--- src/rtl/wb_stage.sv ---
// wb_stage: MIPS write-back stage with register-file write, ID bypass buffer and sticky halt.
// Optional retired-instruction counter enabled by defining WB_RETIRE_CNT_EN.
module wb_stage (
   input  logic        CLK,
   input  logic        RST,
   input  logic        wb_en,
   input  logic        RegWrite,
   input  logic        memToReg,
   input  logic        jal,
   input  logic        lui,
   input  logic        halt,
   input  logic [1:0]  RegDest,
   input  logic [4:0]  rd,
   input  logic [4:0]  rt,
   input  logic [15:0] imm,
   input  logic [31:0] next_pc,
   input  logic [31:0] port_out,
   input  logic [31:0] dmemload,
   output logic        rf_WEN,
   output logic [4:0]  rf_wsel,
   output logic [31:0] rf_wdat,
   output logic        fwd_valid,
   output logic [4:0]  fwd_sel,
   output logic [31:0] fwd_dat,
   output logic        halt_out,
   output logic [31:0] retired
);
   typedef enum logic {RUN, HALTED} state_t;
   state_t      r_state;
   logic        r_halt;
   logic        r_fwd_valid;
   logic [4:0]  r_fwd_sel;
   logic [31:0] r_fwd_dat;
   logic [4:0]  w_dest;
   logic [31:0] w_wdat;
   logic        w_commit;

   always_comb begin
      w_dest   = jal ? 5'd31 : RegDest == 2'b01 ? rd : RegDest == 2'b10 ? 5'd31 : rt;
      w_wdat   = jal ? next_pc : lui ? {imm, 16'h0000} : memToReg ? dmemload : port_out;
      w_commit = r_state == RUN && wb_en && RegWrite && !halt && w_dest != 5'd0;
   end

   assign rf_WEN    = w_commit;
   assign rf_wsel   = w_dest;
   assign rf_wdat   = w_wdat;
   assign fwd_valid = r_fwd_valid;
   assign fwd_sel   = r_fwd_sel;
   assign fwd_dat   = r_fwd_dat;
   assign halt_out  = r_halt;

   always_ff @(posedge CLK) begin
      if (RST) begin
         r_state     <= RUN;
         r_halt      <= 1'b0;
         r_fwd_valid <= 1'b0;
         r_fwd_sel   <= '0;
         r_fwd_dat   <= '0;
      end else begin
         r_fwd_valid <= w_commit;
         if (w_commit) begin
            r_fwd_sel <= w_dest;
            r_fwd_dat <= w_wdat;
         end
         if (r_state == RUN && wb_en && halt) begin
            r_state <= HALTED;
            r_halt  <= 1'b1;
         end
      end
   end

`ifdef WB_RETIRE_CNT_EN
   logic [31:0] r_retired;
   // Counts every issued instruction in RUN, halt included; saturates.
   always_ff @(posedge CLK) begin
      if (RST)
         r_retired <= '0;
      else if (r_state == RUN && wb_en && r_retired != 32'hFFFF_FFFF)
         r_retired <= r_retired + 32'd1;
   end
   assign retired = r_retired;
`else
   assign retired = '0;
`endif
endmodule
--- config.mk ---
export PLATFORM = ihp-sg13g2
export DESIGN_NAME = wb_stage
export DESIGN_NICKNAME = d
export VERILOG_FILES = /design/src/rtl/wb_stage.sv
export SDC_FILE = /design/constraint.sdc
export NUM_CORES = 1
export LEC_CHECK = 0
export ABC_AREA = 1
export BUFFER_PORTS_ARGS = -buffer_cell sg13g2_buf_2
export CORE_MARGIN = 20
export CORE_UTILIZATION = 42
export DETAILED_ROUTE_END_ITERATION = 10
export GPL_ROUTABILITY_DRIVEN = 0
export PLACE_DENSITY = 0.79
export REMOVE_ABC_BUFFERS = 1
export SLEW_MARGIN = 20
export SYNTH_ARGS = -nofsm -noshare
export SYNTH_HDL_FRONTEND = slang
export SYNTH_SLANG_ARGS = --single-unit
export TNS_END_PERCENT = 20
--- constraint.sdc ---
create_clock -name CLK -period 1.4 [get_ports CLK]
set_input_delay 0.07 -clock CLK [delete_from_list [all_inputs] [get_ports CLK]]
set_output_delay 0.07 -clock CLK [all_outputs]
set_load 0.1 [all_outputs]
Word level (Yosys, flattened, before mapping):

Index checks and enable logic that the tools add are counted.

* eq/ne operators: 2
* multiplexer cells: 6
* bitwise gates (word level): 1
* reductions and logical operators: 7

Operator list (count)
* 32-bit two-way mux: 3
* 5-bit two-way mux: 3
* 1-bit logical AND: 5
* 5-bit nonzero test: 1
* 2-bit by 1-bit equality test with 1-bit output (second input constant): 1
* 2-bit equality test (second input constant): 1
* 1-bit logical NOT: 1
* 1-bit inverter: 1

* flip-flop bits (word level): 39
* input bits: 132
* output and inout bits: 109
* word-level logic and storage cells: 20

Depth between registers and ports, before layout:

Gate-level depths: netlist of the first run.

* word-level depth: 6
* mapped depth: 13
* gate-level depth less buffers: 11

Least setup slack after synthesis of the first run:

No wires, ideal clock.

* kind: input -> register
* start point: in jal
* end point: reg r_fwd_dat[10] (netlist: fwd_dat[10])
* library setup time: 0.120 ns
* arrival: 1.563 ns
* required time: 1.280 ns
* path slack: -0.283 ns
* cell stages on the path: 11
* path buffers: 3
* cells stage by stage: buf_8 > a21oi_2 > nand3_1 > nor2_1 > nand2_1 > buf_4 > nand2_2 > inv_4 > buf_8 > nor2_2 > nor2_1

* longest elaborated chain between the ends: 3
* elaborated cells between the ends (all ways): 4
* classes of those cells: mux: 2; reduce/logical: 2

Ends and longest elaborated chain
* from (decl): RTL line 9 `input logic jal,`
* 5-bit two-way mux: RTL line 39 `w_dest = jal ? 5'd31 : RegDest == 2'b01 ? rd : RegDest == 2'b10 ? 5'd31 : rt;`
* named net rf_wsel[1]: RTL line 20 `output logic [4:0] rf_wsel,`
* 5-bit nonzero test: RTL line 41 `w_commit = r_state == RUN && wb_en && RegWrite && !halt && w_dest != 5'd0;`
* 1-bit logical AND: RTL line 41
* named net rf_WEN: RTL line 19 `output logic rf_WEN,`
* to (signal assigned): RTL line 63 `r_fwd_dat <= w_wdat;`
* to (decl): RTL line 33 `logic [31:0] r_fwd_dat;`

The timed path passes the listed nets, and every way through them passes these cells.
A chain may end at the register's enable or synchronous reset.

Worst setup path after layout of the first run:

* start point: reg r_state
* end point: out rf_WEN

* longest elaborated chain between the ends: 5

Ends and longest elaborated chain
* from (decl): RTL line 29 `state_t r_state;`
* from (signal assigned): RTL line 54 `r_state <= RUN;`
* from (signal assigned): RTL line 66 `r_state <= HALTED;`
* 1-bit inverter: RTL line 41
* 1-bit logical AND (4 in series): RTL line 41
* to (decl): RTL line 19

No other way between the ends.

==> impl_metrics.yaml, run 1 <==
clock_tree:
  root_buffer: "buf_4"
  numCtsBuffers: 9
  clock-sinks: 39
  cts_tree: "done"
  ctsLongestPathBuffers: 2
  cts_setup_buffers: 0
  h-tree-depth: 3
  clock_latency_ns: 0.23
  path_clk_slew_ns: 0.04
cells_and_area:
  drive_gt1_share_pct: 35.03
  utilization_pct: 72.66
  antenna-diode-count: 0
  syn2layout_area_growth_pct: 65.75
  nNetsFinal: 878
setup_path:
  r2r_cells: 7
  cp.required_ns: 1.33
  worstPathArrival_ns: 1.19
  endpoint_kind: "output port"
  worstSetupStartpointType: "flip-flop"
  worstSetupPathType: "reg -> out"
  cp_cell_sequence: "nor3_1, nand2_2, inv_4, buf_1, buf_16"
  cp-endpoint: "rf_WEN"
  r2r_start: "r_state$_SDFFE_PP0P_"
  r2r_slack_ns: 0.16
  slowest_delay_ns: 0.23
  crit_slowest_cell: "buf_1"
  crit_start: "r_state$_SDFFE_PP0P_"
  cp_max_fo: 7
  timing.rr.end: "fwd_dat[0]$_SDFFE_PP0P_"
floorplan:
  placeableCoreArea_sq_um: 12470
  taps: 0
  die_h_um: 154.1
  dieWidth_um: 154.1
  floorplan.initialDensity_pct: 43.84
  num_io_pins: 241
  die_area_sq_um: 23740
  rows: 29
sta:
  finalSetupTns_ns: 0
  setup_viol_count_final: 0
  drv_fanout: 0
  hold_violations: 0
  relSlewSlack_pct: 90.33
  finalClockSkew_ns: 0.003823
  clock.fmax_ghz: 0.7931
  fin_crit_ns: 1.261
  report.final.slew_viol_count: 0
  rsz0062_at_grt: "false"
  worst_pin_slew_ns: 0.2424
  min_period_over_period_pct: 90.06
drt:
  wl_metal2_mm: 9.564
  wire_per_inst_um: 25.59
  wl_mm: 19.07
  metal4_length_um: 870
  ant_nets: 0
  viasPerCell: 5.070
  num_vias: 3777
  route.detailed.drc: 0
  firstDrtPassIters: 4
  wl_metal3_mm: 8.631
  drt_iter0_drc: 230
power_and_ir_drop:
  pwr-share-comb_pct: 42.3
  seq_power_share_pct: 44.1
  powerDensity_nw_per_um2: 398.2
  leakage_nw: 300.5
  p_int_mw: 2.348
  irDropWorstVdd_mv: 7.577
  power_switching_mw: 1.260
  clock_power_share_pct: 13.6
  switching_share_pct: 34.93
synthesis:
  ys_ff_latch: 39
  synth_cell_type_count: 24
  synth_warnings: 1
  syn_area_sq_um: 5467
  netlist_instances: 470
  syn_avg_cell_area_sq_um: 11.63
  ys_seq_area_share_pct: 34.96
global_routing:
  antenna_found_initial: 0
  grt_first_pass_wirelength_mm: 27.61
  grt_start_max_net_pins: 9
  grt_pass1_vias: 3777
  globalRouteTotalUtil_pct: 10.58
  grt-ovfl-total: 0
run_status:
  status: "finished, final reports clean"
flow_run:
  drv_cap: 0
place:
  port_buffers: 208
  dp_hpwl_mm: 16.64
worst_hold_path:
  hold_class: "in -> reg"
-- synthesized netlist by cell type --
| cell type | number | area share [%] |
|---|---|---|
| inv_1 | 73 | 7.3 |
| buf_1 | 51 | 6.8 |
| nand2_1 | 51 | 6.8 |
| nor2_1 | 49 | 6.5 |
| dfrbpq_1 | 39 | 35 |
| nand3_1 | 39 | 6.5 |
| a21oi_1 | 34 | 5.6 |
| a22oi_1 | 32 | 6.4 |
| nor2_2 | 31 | 6.2 |
| nand2b_1 | 17 | 2.8 |
| o21ai_1 | 16 | 2.7 |
| and2_1 | 11 | 1.8 |
| nor2b_1 | 7 | 1.2 |
| buf_2 | 4 | 0.66 |
| buf_8 | 4 | 1.7 |
| inv_2 | 2 | 0.27 |
| nand2_2 | 2 | 0.40 |
| nor3_1 | 2 | 0.33 |
| a21oi_2 | 1 | 0.27 |
| buf_4 | 1 | 0.27 |
| inv_4 | 1 | 0.20 |
| nor2b_2 | 1 | 0.23 |
| tiehi | 1 | 0.13 |
| tielo | 1 | 0.13 |
-- cell type report --
cell class,count,area (sq um)
clock inverters,1,5.443
fillers,590,3409
flip-flops and latches,39,1911
inverters,76,422.8
repair buffers,256,3473
tie cells,71,515.3
clock buffers,9,130.6
multi-input cells,293,2604
-- state kept, by name (all words and copies together) (netlist names) --
signal and flops:
fwd_valid 1, r_state 1, fwd_sel 5, fwd_dat 32
-- power groups by stage --
| stage | Sequential [mW] | Clock [mW] | Combinational [mW] |
|---|---|---|---|
| after floorplan | 1.79 | 0 | 0.701 |
| after global placement | 1.61 | 0 | 1.50 |
| after detailed placement | 1.61 | 0 | 1.51 |
| after CTS | 1.59 | 0.505 | 1.52 |
| after global routing | 1.59 | 0.539 | 1.59 |
| final | 1.59 | 0.490 | 1.53 |
-- metrics by stage --
step	worst slack, ns	std cells	total power [mW]	instance area, sq um	hold WS [ns]
floorplan	-1.064	479	2.487	5452	0.1227
global placement	0.1929	734	3.103	8909	0.2076
detailed placement	0.07832	734	3.125	8909	0.2127
CTS	0.1071	745	3.617	9061	0.02855
global route	0.02847	745	3.726	9061	0.04015
finish	0.1392	745	3.608	9061	0.04165
-- cell families (layout without fill, tap and decap cells) --
kind of cell / after synthesis / after routing / synth area share (%)
flops: 39 / 39 / 34.96
simple gates: 210 / 210 / 32.70
buf+inv: 136 / 342 / 17.16
compound gates: 83 / 83 / 14.92
other cells: 2 / 71 / 0.2656
-- worst min path at each step --
stage,startpoint,to,slack (ns),cells past startpoint
global placement,RST,fwd_sel[4]$_SDFFE_PP0P_,0.21,2
detailed placement,RST,fwd_sel[4]$_SDFFE_PP0P_,0.21,2
finish,wb_en,r_state$_SDFFE_PP0P_,0.04,3
CTS,wb_en,r_state$_SDFFE_PP0P_,0.03,3
floorplan,RST,fwd_sel[4]$_SDFFE_PP0P_,0.12,1
global route,wb_en,r_state$_SDFFE_PP0P_,0.04,3
-- critical path, delay by kind of cell (launching register included) --
family / cells / cell delay (ns)
simple gates: 2 / 0.32
flops: 1 / 0.19
buf+inv: 3 / 0.45
-- what timing repair did --
| action | CTS | global route |
|---|---|---|
| resized for setup | 0 | 0 |
| hold buffers | 1 | 0 |
| hold endpoints to repair | 3 | 0 |
-- placed cells by master, fill, tap and decap left out --
cell type	count
buf_2	179
a21oi_2	1
a21oi_1	34
dlygate4sd3_1	1
nor3_1	2
buf_8	1
inv_1	74
nor2b_2	1
tiehi	39
inv_4	1
dfrbpq_1	39
nor2_2	31
nand3_1	39
o21ai_1	16
a22oi_1	32
nand2_2	2
nor2b_1	7
nand2_1	51
nand2b_1	17
buf_1	41
buf_16	33
and2_1	11
inv_2	2
buf_4	10
nor2_1	49
tielo	32
-- per-layer routing --
| layer | share of wire [%] | track usage [%] | vias up |
|---|---|---|---|
| Metal5 | 0 | 0 | - |
| Metal4 | 4.6 | 0.2130 | 0 |
| Metal3 | 45 | 17.33 | 136 |
| Metal2 | 50 | 25.79 | 1687 |
| Metal1 | - | - | 1954 |
No activity file was read; power rests on OpenSTA's default activity.
==> run 2: changes to the inputs <==
==> constraint.sdc (replaced) <==
create_clock -name CLK -period 1.5 [get_ports CLK]
set_input_delay 0.075 -clock CLK [delete_from_list [all_inputs] [get_ports CLK]]
set_output_delay 0.075 -clock CLK [all_outputs]
set_load 0.1 [all_outputs]
==> run 2 against run 1 <==
Against the previous run: critical path depth is 4 higher; count of clock-buffer cells in the layout stayed put; die area stayed put; setup slack better by 0.062 ns; largest cell class unchanged; highest routed layer unchanged.
==> impl_metrics.yaml, run 2 (synthesis gave the netlist of run 1 again) <==
clock_tree:
  h-tree-depth: 3
  path_clk_slew_ns: 0.04
  clock_latency_ns: 0.22
  post_cts_resized: 0
  cts_setup_buffers: 0
  root_buffer: "buf_4"
  clock-sinks: 39
  cts_tree: "done"
  ctsLongestPathBuffers: 2
  numCtsBuffers: 9
setup_path:
  r2r_slack_ns: 0.27
  cp_max_fo: 8
  r2r_cells: 7
  timing.rr.end: "fwd_dat[9]$_SDFFE_PP0P_"
  r2r_start: "r_state$_SDFFE_PP0P_"
  cp.required_ns: 1.42
  crit_start: "jal"
  endpoint_kind: "output port"
  worstSetupStartpointType: "primary input"
  worstPathArrival_ns: 1.22
  worstSetupPathType: "in -> out"
power_and_ir_drop:
  leakage_nw: 301.2
  switching_share_pct: 35.47
  clock_power_share_pct: 14.1
  pwr-share-comb_pct: 41.3
  irDropWorstVdd_mv: 5.480
  p_int_mw: 2.151
  power_switching_mw: 1.183
  seq_power_share_pct: 44.6
  p_total_mw: 3.334
  powerDensity_nw_per_um2: 376.1
cells_and_area:
  fillers: 616
  drive_gt1_share_pct: 34.95
  final_cell_mix: "buf_2, inv_1, nand2_1"
  final_common_cell: "buf_2"
  syn2layout_area_growth_pct: 62.16
  fin_cells: 744
  antenna-diode-count: 0
  nNetsFinal: 877
  largest_register_ffs: 32
  design_area_sq_um: 8865
  utilization_pct: 71.09
global_routing:
  use_metal2_pct: 26.83
  grt-ovfl-total: 0
  gr-usage-metal4_pct: 0.03872
  antenna_found_initial: 0
  globalRouteTotalUtil_pct: 10.71
  busiest_layer: "Metal2"
  metal3_usage_pct: 17.14
  grt_start_max_net_pins: 9
  grt_first_pass_wirelength_mm: 28.32
  grt_pass1_vias: 3851
flow_run:
  drv_cap: 0
floorplan:
  num_io_pins: 241
  taps: 0
  dieWidth_um: 154.1
  rows: 29
  die_h_um: 154.1
  placeableCoreArea_sq_um: 12470
  floorplan.initialDensity_pct: 43.84
  die_area_sq_um: 23740
run_status:
  status: "finished, final reports clean"
place:
  dp_hpwl_mm: 16.62
  port_buffers: 208
  place_inst: 733
  placed_cell_area_sq_um: 8713
sta:
  clock.fmax_ghz: 0.7699
  relSlewSlack_pct: 90.95
  setup_viol_count_final: 0
  report.final.slew_viol_count: 0
  hold_violations: 0
  drv_fanout: 0
  rsz0062_at_grt: "false"
  finalClockSkew_ns: 0.003205
  fin_crit_ns: 1.299
  worst_pin_slew_ns: 0.2270
  min_period_over_period_pct: 86.59
drt:
  wl_mm: 19.08
  firstDrtPassIters: 5
  ant_nets: 0
  wire_per_inst_um: 25.64
  viasPerCell: 4.991
  num_vias: 3713
  drt_iter0_drc: 248
  route.detailed.drc: 0
worst_hold_path:
  hp-start: "wb_en"
  hold_depth: 3
  hold_path_end: "r_state$_SDFFE_PP0P_"
  hold_class: "in -> reg"
run 2: worst max path at each step:
stage / endpoint / cells past startpoint
CTS: rf_wdat[29] / 9
floorplan: fwd_dat[15]$_SDFFE_PP0P_ / 5
global placement: fwd_dat[27]$_SDFFE_PP0P_ / 10
finish: rf_wdat[29] / 9
detailed placement: fwd_sel[0]$_SDFFE_PP0P_ / 13
global route: rf_wdat[19] / 9
run 2: cell type report:
cell class                      instances  area [sq um]  area share [%]
Multi-Input combinational cell        293          2604           29.37
Tie cell                               71         515.3           5.813
Clock buffer                            9         130.6           1.474
Inverter                               76         422.8           4.769
Timing Repair Buffer                  255          3277           36.96
Sequential cell                        39          1911           21.55
Clock inverter                          1         5.443         0.06140
run 2: metrics by stage:
step                      worst slack [ns]  hold slack (ns)  setup TNS, ns
after global placement              0.2270           0.2127              0
final                               0.2011          0.04965              0
after global routing                0.1028          0.02715              0
after floorplan                    -0.9641           0.1277         -36.27
after CTS                           0.2035          0.03715              0
after detailed placement            0.1923           0.2184              0
run 2: what timing repair did:
action,in CTS,in global routing
endpoints found under the hold margin,3,0
hold buffers,1,0
endpoints found under the setup margin,0,0
run 2: routing by layer:
layer   up-vias  wire, um
Metal5        -         0
Metal4        0       589
Metal3      108      8583
Metal2     1650      9902
Metal1     1955         -
run 2: critical path, cell delays in order:
cell	delay (ns)
buf_2	0.11
nor2_2	0.20
inv_2	0.17
buf_1	0.19
a21oi_1	0.11
o21ai_1	0.07
and2_1	0.10
inv_1	0.08
buf_16	0.11
run 2: power by group through the flow:
stage / clock, mW / combinational, mW / sequential (mW)
floorplan: 0 / 0.654 / 1.67
global placement: 0 / 1.35 / 1.50
detailed placement: 0 / 1.37 / 1.50
CTS: 0.478 / 1.37 / 1.49
global route: 0.527 / 1.44 / 1.49
finish: 0.470 / 1.38 / 1.49
